===== src/rtl/rhythm_scheduler_if.sv =====
// Bundle of key, timing-configuration and move-handshake signals for rhythm_scheduler.
// i_* are driven toward the scheduler, o_* are produced by it.
interface rhythm_scheduler_if;
  logic        i_j_press;
  logic        i_k_press;
  logic [15:0] i_beat_period;
  logic [7:0]  i_window;
  logic        i_move_ack;
  logic        o_beat;
  logic        o_move_req;
  logic [1:0]  o_move_sel;
  logic        o_hit;
  logic        o_miss;
  logic [15:0] o_score;
  logic [7:0]  o_streak;

  modport master (
    output i_j_press, i_k_press, i_beat_period, i_window, i_move_ack,
    input  o_beat, o_move_req, o_move_sel, o_hit, o_miss, o_score, o_streak
  );

  modport slave (
    input  i_j_press, i_k_press, i_beat_period, i_window, i_move_ack,
    output o_beat, o_move_req, o_move_sel, o_hit, o_miss, o_score, o_streak
  );
endinterface


===== src/rtl/rhythm_scheduler.sv =====
// Beat-synchronous key judge: free-running beat counter, chord detection, hit/miss
// scoring and a move request held until the animation side acknowledges it.
module rhythm_scheduler (
  input logic               i_clk,
  input logic               i_rst,
  rhythm_scheduler_if.slave io_bus
);

  // state   | meaning
  // S_IDLE  | waiting for a key press edge
  // S_CHORD | one key seen, waiting up to 4 cycles for the other key
  // S_JUDGE | single cycle: grade the press, update score/streak
  // S_ISSUE | move request held until acknowledged
  typedef enum logic [1:0] {S_IDLE, S_CHORD, S_JUDGE, S_ISSUE} state_t;

  state_t      r_state, w_state_nxt;
  logic [15:0] r_cnt;
  logic        r_beat;
  logic        r_j_prev, r_k_prev;
  logic [1:0]  r_chord_tmr;
  logic        r_key_j;
  logic        r_combo;
  logic [15:0] r_c;
  logic        r_used;
  logic        r_hit, r_miss;
  logic [1:0]  r_move_sel;
  logic [15:0] r_score;
  logic [7:0]  r_streak;

  logic [15:0] w_period, w_c_far, w_dist, w_score_sat;
  logic [16:0] w_score_sum;
  logic        w_wrap, w_j_edge, w_k_edge, w_hit_ok;
  logic        w_start, w_start_combo, w_to_combo;

  assign w_period    = (io_bus.i_beat_period < 16'd4) ? 16'd4 : io_bus.i_beat_period;
  assign w_wrap      = (r_cnt >= w_period - 16'd1);
  assign w_j_edge    = io_bus.i_j_press & ~r_j_prev;
  assign w_k_edge    = io_bus.i_k_press & ~r_k_prev;
  assign w_c_far     = w_period - r_c;
  assign w_dist      = (r_c < w_c_far) ? r_c : w_c_far;
  assign w_hit_ok    = (w_dist <= {8'd0, io_bus.i_window}) && !r_used;
  assign w_score_sum = {1'b0, r_score} + (r_combo ? 17'd3 : 17'd1);
  assign w_score_sat = w_score_sum[16] ? 16'hFFFF : w_score_sum[15:0];

  always_comb begin
    w_state_nxt   = r_state;
    w_start       = 1'b0;
    w_start_combo = 1'b0;
    w_to_combo    = 1'b0;
    case (r_state)
      S_IDLE: begin
        if (w_j_edge && w_k_edge) begin
          w_state_nxt   = S_JUDGE;
          w_start       = 1'b1;
          w_start_combo = 1'b1;
        end else if (w_j_edge || w_k_edge) begin
          w_state_nxt = S_CHORD;
          w_start     = 1'b1;
        end
      end
      S_CHORD: begin
        if (r_key_j ? w_k_edge : w_j_edge) begin
          w_state_nxt = S_JUDGE;
          w_to_combo  = 1'b1;
        end else if (r_chord_tmr == 2'd3) begin
          w_state_nxt = S_JUDGE;
        end
      end
      S_JUDGE: w_state_nxt = S_ISSUE;
      S_ISSUE: if (io_bus.i_move_ack) w_state_nxt = S_IDLE;
      default: w_state_nxt = S_IDLE;
    endcase
  end

  always_ff @(posedge i_clk) begin
    if (i_rst) begin
      r_state     <= S_IDLE;
      r_cnt       <= 16'd0;
      r_beat      <= 1'b0;
      r_j_prev    <= 1'b1;
      r_k_prev    <= 1'b1;
      r_chord_tmr <= 2'd0;
      r_key_j     <= 1'b0;
      r_combo     <= 1'b0;
      r_c         <= 16'd0;
      r_used      <= 1'b0;
      r_hit       <= 1'b0;
      r_miss      <= 1'b0;
      r_move_sel  <= 2'd0;
      r_score     <= 16'd0;
      r_streak    <= 8'd0;
    end else begin
      r_state  <= w_state_nxt;
      r_j_prev <= io_bus.i_j_press;
      r_k_prev <= io_bus.i_k_press;
      r_cnt    <= w_wrap ? 16'd0 : r_cnt + 16'd1;
      r_beat   <= w_wrap;
      r_hit    <= 1'b0;
      r_miss   <= 1'b0;

      if (w_start) begin
        r_c         <= r_cnt;
        r_combo     <= w_start_combo;
        r_key_j     <= w_j_edge;
        r_chord_tmr <= 2'd0;
      end else if (r_state == S_CHORD) begin
        r_chord_tmr <= r_chord_tmr + 2'd1;
        if (w_to_combo) r_combo <= 1'b1;
      end

      // A judgement in the mid-beat cycle still marks the beat as used.
      if (r_state == S_JUDGE) begin
        r_used <= 1'b1;
        if (w_hit_ok) begin
          r_hit      <= 1'b1;
          r_score    <= w_score_sat;
          r_streak   <= (r_streak == 8'hFF) ? r_streak : r_streak + 8'd1;
          r_move_sel <= r_combo ? 2'd1 : 2'd0;
        end else begin
          r_miss     <= 1'b1;
          r_streak   <= 8'd0;
          r_move_sel <= 2'd2;
        end
      end else if (r_cnt == (w_period >> 1)) begin
        r_used <= 1'b0;
      end
    end
  end

  assign io_bus.o_beat     = r_beat;
  assign io_bus.o_move_req = (r_state == S_ISSUE);
  assign io_bus.o_move_sel = r_move_sel;
  assign io_bus.o_hit      = r_hit;
  assign io_bus.o_miss     = r_miss;
  assign io_bus.o_score    = r_score;
  assign io_bus.o_streak   = r_streak;

endmodule


===== src/flat_wrapper.sv =====
// flat-port wrapper written by rule: the top's interface ports become plain ports
module rhythm_scheduler_flat 
  (i_clk, i_rst, io_bus_i_j_press, io_bus_i_k_press, io_bus_i_beat_period, io_bus_i_window, io_bus_i_move_ack, io_bus_o_beat, io_bus_o_move_req, io_bus_o_move_sel, io_bus_o_hit, io_bus_o_miss, io_bus_o_score, io_bus_o_streak);
  rhythm_scheduler_if io_bus_i ();
  input logic i_clk;
  input logic i_rst;
  input wire logic [$bits(io_bus_i.i_j_press)-1:0] io_bus_i_j_press;
  input wire logic [$bits(io_bus_i.i_k_press)-1:0] io_bus_i_k_press;
  input wire logic [$bits(io_bus_i.i_beat_period)-1:0] io_bus_i_beat_period;
  input wire logic [$bits(io_bus_i.i_window)-1:0] io_bus_i_window;
  input wire logic [$bits(io_bus_i.i_move_ack)-1:0] io_bus_i_move_ack;
  output wire logic [$bits(io_bus_i.o_beat)-1:0] io_bus_o_beat;
  output wire logic [$bits(io_bus_i.o_move_req)-1:0] io_bus_o_move_req;
  output wire logic [$bits(io_bus_i.o_move_sel)-1:0] io_bus_o_move_sel;
  output wire logic [$bits(io_bus_i.o_hit)-1:0] io_bus_o_hit;
  output wire logic [$bits(io_bus_i.o_miss)-1:0] io_bus_o_miss;
  output wire logic [$bits(io_bus_i.o_score)-1:0] io_bus_o_score;
  output wire logic [$bits(io_bus_i.o_streak)-1:0] io_bus_o_streak;
  assign io_bus_i.i_j_press = io_bus_i_j_press;
  assign io_bus_i.i_k_press = io_bus_i_k_press;
  assign io_bus_i.i_beat_period = io_bus_i_beat_period;
  assign io_bus_i.i_window = io_bus_i_window;
  assign io_bus_i.i_move_ack = io_bus_i_move_ack;
  assign io_bus_o_beat = io_bus_i.o_beat;
  assign io_bus_o_move_req = io_bus_i.o_move_req;
  assign io_bus_o_move_sel = io_bus_i.o_move_sel;
  assign io_bus_o_hit = io_bus_i.o_hit;
  assign io_bus_o_miss = io_bus_i.o_miss;
  assign io_bus_o_score = io_bus_i.o_score;
  assign io_bus_o_streak = io_bus_i.o_streak;
  rhythm_scheduler u_core (.i_clk(i_clk), .i_rst(i_rst), .io_bus(io_bus_i));
endmodule

===== config.mk =====
export PLATFORM = asap7
export DESIGN_NAME = rhythm_scheduler_flat
export DESIGN_NICKNAME = d
export VERILOG_FILES = /design/src/rtl/rhythm_scheduler_if.sv /design/src/rtl/rhythm_scheduler.sv /design/src/flat_wrapper.sv
export SDC_FILE = /design/constraint.sdc
export NUM_CORES = 1
export LEC_CHECK = 0
export ABC_AREA = 1
export BUFFER_PORTS_ARGS = -buffer_cell BUFx2_ASAP7_75t_R
export CORE_MARGIN = 1.5
export CORE_UTILIZATION = 35
export CORNER = TC
export DETAILED_ROUTE_END_ITERATION = 12
export PLACE_DENSITY_LB_ADDON = 0.2
export SLEW_MARGIN = 10
export SYNTH_ARGS = -nofsm -noshare
export SYNTH_HDL_FRONTEND = slang
export SYNTH_SLANG_ARGS = --single-unit
export TNS_END_PERCENT = 10

===== constraint.sdc =====
# times in ps, capacitances in fF
create_clock -name i_clk -period 910 [get_ports i_clk]
set_input_delay 91 -clock i_clk [delete_from_list [all_inputs] [get_ports i_clk]]
set_output_delay 91 -clock i_clk [all_outputs]
set_load 0.5 [all_outputs]

### Yosys cells after proc, flatten, opt, wreduce, memory -nomap -nowiden

Cells that the tools add are included.

* register bits: 70
* bits of input ports: 29
* output and inout port bits: 30

* add/sub/neg operators: 6
* $lt $le $gt $ge: 4
* equal/unequal tests: 10
* multiplexer cells: 29
* bitwise operators: 5
* reduce and logical (&&, ||, !) cells: 15

Operator list (count)
* $mux 16: 3
* $add 16x17->17: 1
* $add 16x1->16 const B: 1
* $eq 16x15->1: 1
* $ge 16x16->1: 1
* $le 16x8->1: 1
* $lt 16x16->1: 1
* $lt 16x3->1 const B: 1
* $mux 1: 16
* $mux 8: 2
* $sub 16x1->16 const B: 1
* $sub 16x16->16: 1
* $mux 2: 7
* $add 8x1->8 const B: 1
* $eq 8x8->1 const B: 1
* $pmux 2 s4: 1
* $eq 2x2->1 const B: 3
* $ne 3x1->1 const B: 2
* $reduce_and 2->1: 3
* $reduce_bool 2->1: 3
* $reduce_or 2->1: 3
* $ne 2x2->1 const B: 2
* $not 1->1: 3
* $reduce_and 3->1: 1
* other kinds (7): 9

### Depth between registers and ports, before layout

Gate-level depths: netlist of run 1.

* word-level depth: 9
* gate-level depth with buffers: 33

### Worst setup path after synthesis of run 1

Ideal clock, no wire load.

* kind: input port to flip-flop
* from: input io_bus_i_beat_period[8]
* to: register u_core.r_streak[1], in the netlist u_core.io_bus.o_streak[1]
* arrival: 750.4 ps
* data required time: 889.9 ps
* slack: 139.5 ps
* stages on the path: 31
* cells stage by stage: BUFx6f -> NOR2x2 -> NAND2x2 -> NOR2x2 -> AOI21x1 -> INVx1 -> FAx1 -> BUFx2 -> INVx1 -> OAI21x1 -> AND3x1 -> OAI21x1 -> NAND2x1 -> INVx1 -> NAND2x2 -> NOR2x1 -> NAND2x1 -> AOI21x1 -> BUFx6f -> NOR2x2 -> NAND2x1 -> AOI21x1 -> NOR2x1 -> NOR2x1 -> AND2x2 -> NAND2x2 -> AOI21x1 -> OAI21x1 -> INVx6 -> NOR2x2 -> NOR2x2

* word-level cells in the longest chain between the ends: 9
* elaborated cells on any way between the ends: 10

RTL lines
* start: declaration: RTL line flat_wrapper.sv:9 `input wire logic [$bits(io_bus_i.i_beat_period)-1:0] io_bus_i_beat_period;`
* $lt 16x3->1: RTL line rhythm_scheduler.sv:35 `assign w_period = (io_bus.i_beat_period < 16'd4) ? 16'd4 : io_bus.i_beat_period;`
* $mux 16 *: RTL line rhythm_scheduler.sv:35
* $sub 16x16->16 *: RTL line rhythm_scheduler.sv:39 `assign w_c_far = w_period - r_c;`
* $lt 16x16->1: RTL line rhythm_scheduler.sv:40 `assign w_dist = (r_c < w_c_far) ? r_c : w_c_far;`
* $mux 16 *: RTL line rhythm_scheduler.sv:40
* $le 16x8->1 *: RTL line rhythm_scheduler.sv:41 `assign w_hit_ok = (w_dist <= {8'd0, io_bus.i_window}) && !r_used;`
* $logic_and 1x1->1 *: RTL line rhythm_scheduler.sv:41
* $ne 2x2->1 (no line)
* $reduce_and 2->1 (no line)
* end signal: assignment: RTL line rhythm_scheduler.sv:117 `r_streak <= (r_streak == 8'hFF) ? r_streak : r_streak + 8'd1;`
* end: declaration: RTL line rhythm_scheduler.sv:28 `logic [7:0] r_streak;`

Mark *: on every way between the ends. The rest lies on a longest branch, timed or not.
A chain may end at the register's enable or synchronous reset.

### Worst setup path in the final report of run 1

* from: input io_bus_i_beat_period[9]
* to: register u_core.r_streak[6], in the netlist u_core.io_bus.o_streak[6]

The elaborated chain is that of the path after synthesis.

==> impl_metrics.ini, run 1 <==
[sta]
timing.final.crit_period_ps = 812
layout_setup_ws_ps = 98.3
setup_repair_after_global_routing_missed_its_margin = false
clock_skew_ps = 4.77
hold_viol = 0
post-route-period-util = 0.892
fmaxAchievable_mhz = 1230
final_max_slew_viol_count = 0
max_slew_margin = 0.473
setup_violations = 0
worst_margin_pin_slew_ps = 169
hold_slack_ps = 46.4
fin_setup_tns_ps = 0

[floorplanning]
fp.dieW_um = 20.5
dieHeight_um = 20.5
rows = 64
num_io_pins = 59
floorplan.die_area_sq_um = 421
initial_utilization = 0.356
floorplan_core_area_sq_um = 301

[global_routing]
grt_start_max_net_pins = 31
grt_pass1_vias = 6870
global_route_usage_over_all_layers = 0.0672
grt_pass1_wl_mm = 3.58
globalRoute.totalOverflow = 0

[detailed_routing]
firstDrtPassIters = 3
ant_nets = 0
dr.first_iter.drc_count = 87
wl_mm = 2.30
vias = 7539
detail_route.wl_per_cell_um = 2.09
routed_via_density = 6.86
detail_route.drc_violations = 0

[cts]
cts_buffer_depth = 2
post_cts_sizing_count = 0
clock_sink_count = 70
cts.htree.levels = 3
cts_root_buf = BUFx4
tritoncts_clock_tree = done
path_clk_slew_ps = 27
cts_hold_buffers = 0
clk_latency_ps = 66
cts_made_buffers = 9
post-cts-setup-buffer-count = 0

[synthesis]
synth_simple_gate_area_share = 0.342
synth_xor_area_frac = 0.0987
ys_seq_area_frac = 0.190
synthDistinctLibCells = 45
synth_area_per_cell_sq_um = 0.117
synth-async-reset-ratio = 0
postSynthCellCount = 920
yosys_register_bits = 70
synth_comb_area_leader = simple AND/OR/NAND/NOR gates
synthesis.yosys.warnings = 1
syn_nets = 951
synth_compound_area_frac = 0.262
mappedNetlistArea_sq_um = 107
post_synth_fa_ha_maj_area_fraction = 0.00747
synth_ff_type = DFFHQNx1

[critical_path]
cp_num_buf_inv = 5
worst_path_max_delay_cell = OAI21x1
critPathLaunchType = primary input
worst_ep_arrival_time_ps = 864
path_delay_family = simple AND/OR/NAND/NOR gates
critical_path.max_fanout = 14
timing.critical_path.mode_cell = NOR2x2
critical_path_end_type = flip-flop
max_stage_delay_ps = 58
cp_data_required_time_ps = 963
crit_type = primary input to flip-flop

[power_and_ir_drop]
power.density_mw_per_mm2 = 2920
cellLeakagePower_nw = 97.8
ir_drop_uv = 860

[final_layout]
leading_cell_type_in_the_layout_fill_and_taps_excluded = INVx1
nets = 997
mostFrequentLayoutCells = INVx1, NOR2x1, NAND2x1, AOI21x1, DFFHQNx1
finish.cell_count_without_fillers = 1099
antennaDiodeCount = 0
area_growth_pct = 6.81
drive_above_1_share = 0.325

[job]
max_cap_viol_count = 0

[placement]
hpwlAfterDp_mm = 1.92
place.detailed.instances = 1083
setup_slack_placement_ps = 35.5
gp_congestion = 0.575
port_buffer_count = 58

[worst_hold_path]
hold_path.class = primary input to flip-flop

[run_status]
status = complete, no violations
layer usage:
layer | track usage | wire length (um) | vias up
M7 | 0 | 0 | -
M6 | 0 | 0 | 0
M5 | 0.0160 | 51 | 0
M4 | 0.0121 | 124 | 44
M3 | 0.128 | 1070 | 234
M2 | 0.171 | 1050 | 4181
M1 | - | - | 3080
Yosys cell counts, types with 7 or more instances:
master | n | area [sq um]
NAND2x2 | 10 | 1.46
OA21x2 | 46 | 4.69
NOR2x2 | 28 | 4.08
BUFx2 | 15 | 1.09
AND3x1 | 37 | 3.24
XOR2x2 | 58 | 9.30
NAND2x1 | 75 | 6.56
INVx1 | 143 | 6.25
AOI21x1 | 71 | 8.28
XNOR2x2 | 8 | 1.28
NAND3x1 | 19 | 3.05
NOR3x1 | 19 | 3.05
OAI21x1 | 50 | 5.83
BUFx6f | 7 | 1.02
AO21x1 | 48 | 4.20
AND2x2 | 59 | 5.16
NOR2x1 | 76 | 6.65
AO22x1 | 8 | 1.05
DFFHQNx1 | 70 | 20.4
cell type report:
cell class / count / area [sq um]
clock inverters: 4 / 0.700
inverters: 146 / 6.52
well taps: 128 / 3.73
clock buffers: 12 / 1.91
multi-input cells: 671 / 76.2
flip-flops and latches: 70 / 20.4
repair buffers: 68 / 5.10
fillers: 1540 / 187
state kept, by name, indices dropped and copies added, names as in the netlist, 2 cells and up:
register                  cells
u_core.r_chord_tmr            2
u_core.r_state                2
u_core.io_bus.o_move_sel      2
u_core.r_cnt                 16
u_core.io_bus.o_streak        8
u_core.io_bus.o_score        16
u_core.r_c                   16
path summary, 6_finish.rpt:
kind | startpoint | slack (ps) | endpoint | cells past startpoint
setup / recovery | io_bus_i_beat_period[9] | 98 | u_core.io_bus.o_streak[6]$_SDFFE_PP0P_ | 29
hold / removal | io_bus_i_k_press | 46 | u_core.r_k_prev$_SDFF_PP1_ | 2
setup reg to reg | u_core.r_c[3]$_SDFFE_PP0P_ | 112 | u_core.io_bus.o_streak[6]$_SDFFE_PP0P_ | 24
hold reg to reg | u_core.io_bus.o_move_sel[1]$_SDFFE_PP0P_ | 60 | u_core.io_bus.o_move_sel[1]$_SDFFE_PP0P_ | 1
logic make-up after synthesis:
family	Yosys count
DFF	70
xor gates and xnor gates	66
adders and majority gates	5
and+or+nand+nor	348
AOI/OAI and AO/OA	252
buffers and inverters	179
per-stage QoR:
stage               utilization  instance area (sq um)  total power [mW]
floorplan                     -                    107             0.241
global placement          0.372                    112             0.256
detailed placement        0.372                    112             0.255
CTS                       0.380                    115             0.338
global route              0.380                    115             0.347
finish                    0.380                    115             0.335
power breakdown:
part	internal, mW	total [mW]	switching [mW]	leakage [nW]
Clock	0.0449	0.0846	0.0396	3.28
Sequential	0.0984	0.105	0.00699	15.5
Combinational	0.0598	0.145	0.0849	79.1
Power figures use the tool's default switching activity.
==> run 2: changes to the inputs <==
--- a/config.mk
+++ b/config.mk
@@ -12,6 +12,7 @@
 export CORNER = TC
 export DETAILED_ROUTE_END_ITERATION = 12
 export PLACE_DENSITY_LB_ADDON = 0.2
+export REMOVE_ABC_BUFFERS = 1
 export SLEW_MARGIN = 10
 export SYNTH_ARGS = -nofsm -noshare
 export SYNTH_HDL_FRONTEND = slang
==> impl_metrics.ini, run 2 (synthesis gave the netlist of run 1 again) <==
[sta]
post-route-period-util = 0.901
max_slew_margin = 0.247
final_max_slew_viol_count = 0
hold_viol = 0
timing.final.crit_period_ps = 820
fin_setup_tns_ps = 0
worst_margin_pin_slew_ps = 241
setup_violations = 0
setup_repair_after_global_routing_missed_its_margin = false
fmaxAchievable_mhz = 1220
clock_skew_ps = 5.21
hold_slack_ps = 46.1

[critical_path]
worst_path_max_delay_cell = FAx1
cp_num_buf_inv = 4
cp_data_required_time_ps = 961
path_delay_family = compound AO/OA/AOI/OAI gates
critical_path.max_fanout = 11
worst_ep_arrival_time_ps = 871
worstRegToRegCells = 25
max_stage_delay_ps = 85
critical_path_cell_count = 27
critical_path_end_type = flip-flop
critPathLaunchType = primary input
crit_type = primary input to flip-flop

[global_routing]
grt_pass1_wl_mm = 3.67
grt_start_max_net_pins = 38
global_route_usage_over_all_layers = 0.0696
globalRoute.totalOverflow = 0
grt_pass1_vias = 6941

[floorplanning]
dieHeight_um = 20.5
floorplan_core_area_sq_um = 301
floorplan.die_area_sq_um = 421
initial_utilization = 0.356
fp.dieW_um = 20.5
rows = 64
num_io_pins = 59

[final_layout]
finish.cell_count_without_fillers = 1095
mostFrequentLayoutCells = INVx1, NOR2x1, NAND2x1, AOI21x1, DFFHQNx1
antennaDiodeCount = 0
area_growth_pct = 6.25
final.fill_count = 1598
finalCoreUtilization = 0.378
nets = 994
leading_cell_type_in_the_layout_fill_and_taps_excluded = INVx1
drive_above_1_share = 0.323

[worst_hold_path]
hold_path.class = primary input to flip-flop
cells_on_worst_hold_path = 2

[placement]
hpwlAfterDp_mm = 1.91
place.detailed.instances = 1080
port_buffer_count = 58
gp_congestion = 0.572

[detailed_routing]
dr.first_iter.drc_count = 119
routed_via_density = 6.81
vias = 7457
ant_nets = 0
wl_mm = 2.33
detail_route.drc_violations = 0
firstDrtPassIters = 4
detail_route.wl_per_cell_um = 2.13

[cts]
cts_hold_buffers = 0
path_clk_slew_ps = 26
cts_made_buffers = 9
clock_sink_count = 70
cts_buffer_depth = 2
tritoncts_clock_tree = done
cts.htree.levels = 3
post_cts_sizing_count = 0
clk_latency_ps = 66
cts_root_buf = BUFx4
post-cts-setup-buffer-count = 0

[power_and_ir_drop]
ir_drop_uv = 1120
cellLeakagePower_nw = 97.2
power.density_mw_per_mm2 = 2930
fin_total_pwr_uw = 334

[job]
max_cap_viol_count = 0

[run_status]
status = complete, no violations
==> run 2: cell types whose count changed in the layout (fill, tap and decap cells not counted) <==
cell,change
BUFx10,+1
BUFx2,+1
BUFx3,-3
BUFx4f,-1
CKINVDCx6p67,-1
INVx5,+2
INVx6,-3
==> run 2: worst paths after layout <==
| kind | endpoint | start | slack (ps) |
|---|---|---|---|
| hold reg to reg | u_core.io_bus.o_move_sel[1]$_SDFFE_PP0P_ | u_core.io_bus.o_move_sel[1]$_SDFFE_PP0P_ | 59 |
| setup / recovery | u_core.io_bus.o_streak[6]$_SDFFE_PP0P_ | io_bus_i_beat_period[11] | 90 |
| setup reg to reg | u_core.io_bus.o_streak[4]$_SDFFE_PP0P_ | u_core.r_c[3]$_SDFFE_PP0P_ | 120 |
| hold / removal | u_core.r_k_prev$_SDFF_PP1_ | io_bus_i_k_press | 46 |
==> run 2: metal layers <==
| layer | global-route usage | wire length, um | up-vias |
|---|---|---|---|
| M1 | - | - | 3071 |
| M2 | 0.172 | 1040 | 4071 |
| M3 | 0.134 | 1100 | 257 |
| M4 | 0.0131 | 119 | 58 |
| M5 | 0.0189 | 68 | 0 |
| M6 | 0 | 0 | 0 |
| M7 | 0 | 0 | - |
==> run 2: worst reg2reg max path: stages, from the launching register on <==
cell and delay, ps:
DFFHQNx1 90, AND2x2 42, NOR2x1 37, AND2x2 38
AND2x2 24, INVx1 11, OAI21x1 21, AOI21x1 45
NAND2x2 19, NAND2x1 22, NOR2x2 17, NAND2x1 17
NOR2x1 16, OAI21x1 47, BUFx3 53, AO21x1 33
AOI21x1 16, NOR2x1 13, NOR2x1 15, NAND2x1 15
OAI21x1 15, AOI21x1 52, OAI21x1 59, INVx6 32
NOR2x2 21, NOR2x2 10
==> run 2: stage by stage <==
stage / area (sq um) / worst slack (ps)
2_1_floorplan: 103 / 74.0
3_3_place_gp: 112 / 29.4
3_5_place_dp: 112 / 20.7
4_1_cts: 114 / 94.8
5_1_grt: 114 / 55.3
6_report: 114 / 90.2
==> run 2: cell type report <==
type | count | area [sq um] | area share
inverters | 146 | 6.52 | 0.0572
clock inverters | 2 | 0.204 | 0.00179
clock buffers | 13 | 2.07 | 0.0182
flip-flops and latches | 70 | 20.4 | 0.179
multi-input cells | 671 | 76.2 | 0.669
repair buffers | 65 | 4.84 | 0.0425
well taps | 128 | 3.73 | 0.0327
==> run 2: power by group <==
group	switching, mW	total [mW]	internal, mW	leakage [nW]
Sequential	0.00708	0.106	0.0985	15.5
Clock	0.0373	0.0839	0.0466	3.14
Combinational	0.0851	0.145	0.0597	78.6
==> run 3: changes to the inputs <==
--- a/config.mk
+++ b/config.mk
@@ -6,13 +6,12 @@
 export NUM_CORES = 1
 export LEC_CHECK = 0
 export ABC_AREA = 1
-export BUFFER_PORTS_ARGS = -buffer_cell BUFx2_ASAP7_75t_R
 export CORE_MARGIN = 1.5
 export CORE_UTILIZATION = 35
 export CORNER = TC
 export DETAILED_ROUTE_END_ITERATION = 12
+export DONT_BUFFER_PORTS = 1
 export PLACE_DENSITY_LB_ADDON = 0.2
-export REMOVE_ABC_BUFFERS = 1
 export SLEW_MARGIN = 10
 export SYNTH_ARGS = -nofsm -noshare
 export SYNTH_HDL_FRONTEND = slang
==> impl_metrics.ini, run 3 (synthesis gave the netlist of run 1 again) <==
[detailed_routing]
detail_route.wl_per_cell_um = 2.23
detail_route.drc_violations = 0
ant_nets = 0
wl_mm = 2.31
dr.first_iter.drc_count = 100
routed-wl-m4_um = 164
wl_m2_mm = 1.01
firstDrtPassIters = 4
routed_via_density = 7.04
vias = 7286
route.m3.wl_mm = 1.04

[critical_path]
timing.reg2reg.setup_slack_ps = 90
reg_to_reg_end = u_core.io_bus.o_streak[3]$_SDFFE_PP0P_
critical_path_end_type = flip-flop
worst_ep_arrival_time_ps = 872
worstRegToRegCells = 24
cp_data_required_time_ps = 962
critPathLaunchType = flip-flop
critical_path.reg2reg.startpoint = u_core.r_c[3]$_SDFFE_PP0P_
crit_type = flip-flop to flip-flop
critical_path.max_fanout = 11

[global_routing]
grt_pass1_wl_mm = 3.58
grt_pass1_vias = 6642
grt.m3_usage = 0.126
globalRoute.totalOverflow = 0
grt_start_max_net_pins = 43
global_route_usage_over_all_layers = 0.0675
busiest_layer = M2
gr-usage-m2 = 0.165
gr-usage-m4 = 0.0200

[cts]
post_cts_sizing_count = 0
cts_made_buffers = 9
cts_buffer_depth = 2
tritoncts_clock_tree = done
cts_hold_buffers = 0
clock_sink_count = 70
path_clk_slew_ps = 26
post-cts-setup-buffer-count = 0
cts.htree.levels = 3
clk_latency_ps = 66
cts_root_buf = BUFx4

[final_layout]
final.fill_count = 1519
antennaDiodeCount = 0
area_growth_pct = 2.16
drive_above_1_share = 0.278
nets = 933
mostFrequentLayoutCells = INVx1, NOR2x1, NAND2x1, AOI21x1, DFFHQNx1
leading_cell_type_in_the_layout_fill_and_taps_excluded = INVx1

[worst_hold_path]
worstHoldStart = i_rst
hold-path-endpoint = u_core.r_combo$_SDFFE_PP0P_
cells_on_worst_hold_path = 1
hold_path.class = primary input to flip-flop

[sta]
worst_margin_pin_slew_ps = 231
setup_repair_after_global_routing_missed_its_margin = false
timing.final.crit_period_ps = 820
max_slew_margin = 0.277
fin_setup_tns_ps = 0
post-route-period-util = 0.901
setup_violations = 0
hold_viol = 0
clock_skew_ps = 5.18
fmaxAchievable_mhz = 1220
hold_slack_ps = 20.4
final_max_slew_viol_count = 0

[power_and_ir_drop]
comb_power_frac = 0.435
ir_drop_uv = 1010
clkPwrFrac = 0.230
internal-power_uw = 188
power_switching_share = 0.402
share_seq_of_total_power = 0.335
cellLeakagePower_nw = 90.3
power.density_mw_per_mm2 = 2870
switching_power_uw = 127

[placement]
gp_congestion = 0.565
port_buffer_count = 0
hpwlAfterDp_mm = 1.92

[floorplanning]
dieHeight_um = 20.5
num_io_pins = 59
fp.dieW_um = 20.5
floorplan.die_area_sq_um = 421
initial_utilization = 0.356
floorplan_core_area_sq_um = 301
rows = 64

[job]
max_cap_viol_count = 0

[run_status]
status = complete, no violations
[run 3: cell types whose count changed in the layout (fill, tap and decap cells not counted), sizes merged]
cell,previous run,this run
BUF,78,14
INV,148,150
CKINVDC,0,2
[run 3: power by group through the flow]
stage | Combinational (mW) | Sequential (mW) | Clock (mW)
2_1_floorplan | 0.134 | 0.107 | 0
3_3_place_gp | 0.138 | 0.110 | 0
3_5_place_dp | 0.137 | 0.110 | 0
4_1_cts | 0.138 | 0.106 | 0.0740
5_1_grt | 0.144 | 0.106 | 0.0767
6_report | 0.137 | 0.105 | 0.0723
[run 3: worst max-delay path: stages, from the launching register on]
cell	delay, ps
DFFHQNx1	85
AND2x2	47
NOR2x1	38
AND2x2	37
AND2x2	25
INVx1	10
OAI21x1	30
AOI21x1	36
NAND2x1	30
AOI21x1	17
AOI21x1	18
OAI21x1	15
OAI21x1	76
BUFx3	50
AOI21x1	13
OAI21x1	28
NAND2x2	14
NOR2x2	15
AND2x2	25
NAND2x2	12
AOI21x1	51
OAI21x1	57
INVx6	32
NOR2x2	20
NOR2x2	10
[run 3: layer usage]
layer / up-vias / share of wire
M1: 2951 / -
M2: 4045 / 0.44
M3: 251 / 0.45
M4: 39 / 0.071
M5: 0 / 0.038
M6: 0 / 0
M7: - / 0
[run 3: area by class of cell]
cell class / count / area (sq um) / share of cell area
sequential: 70 / 20.4 / 0.186
multi-input combinational: 671 / 76.2 / 0.695
inverter: 146 / 6.52 / 0.0595
timing repair buffer: 4 / 0.350 / 0.00319
tap: 128 / 3.73 / 0.0341
clock inverter: 6 / 1.02 / 0.00931
clock buffer: 10 / 1.36 / 0.0124
[run 3: worst max-delay path by stage]
stage / to / start / cells after the start
global placement: u_core.io_bus.o_streak[2]$_SDFFE_PP0P_ / io_bus_i_beat_period[8] / 28
CTS: u_core.io_bus.o_streak[4]$_SDFFE_PP0P_ / u_core.r_c[3]$_SDFFE_PP0P_ / 24
global route: u_core.io_bus.o_streak[2]$_SDFFE_PP0P_ / u_core.r_c[3]$_SDFFE_PP0P_ / 24
detailed placement: u_core.io_bus.o_streak[4]$_SDFFE_PP0P_ / io_bus_i_beat_period[8] / 28
floorplan: u_core.io_bus.o_streak[1]$_SDFFE_PP0P_ / io_bus_i_beat_period[8] / 31
finish: u_core.io_bus.o_streak[3]$_SDFFE_PP0P_ / u_core.r_c[3]$_SDFFE_PP0P_ / 24
[run 3: metrics by stage]
step                       util  instance area (sq um)  worst slack [ps]  std cells  power (mW)
after floorplan               -                    107               140        920       0.241
after global placement    0.356                    107              63.7       1019       0.247
after detailed placement  0.356                    107              52.6       1019       0.247
after CTS                 0.364                    110              88.5       1035       0.317
after global routing      0.364                    110              43.4       1035       0.326
final                     0.364                    110              90.1       1035       0.315
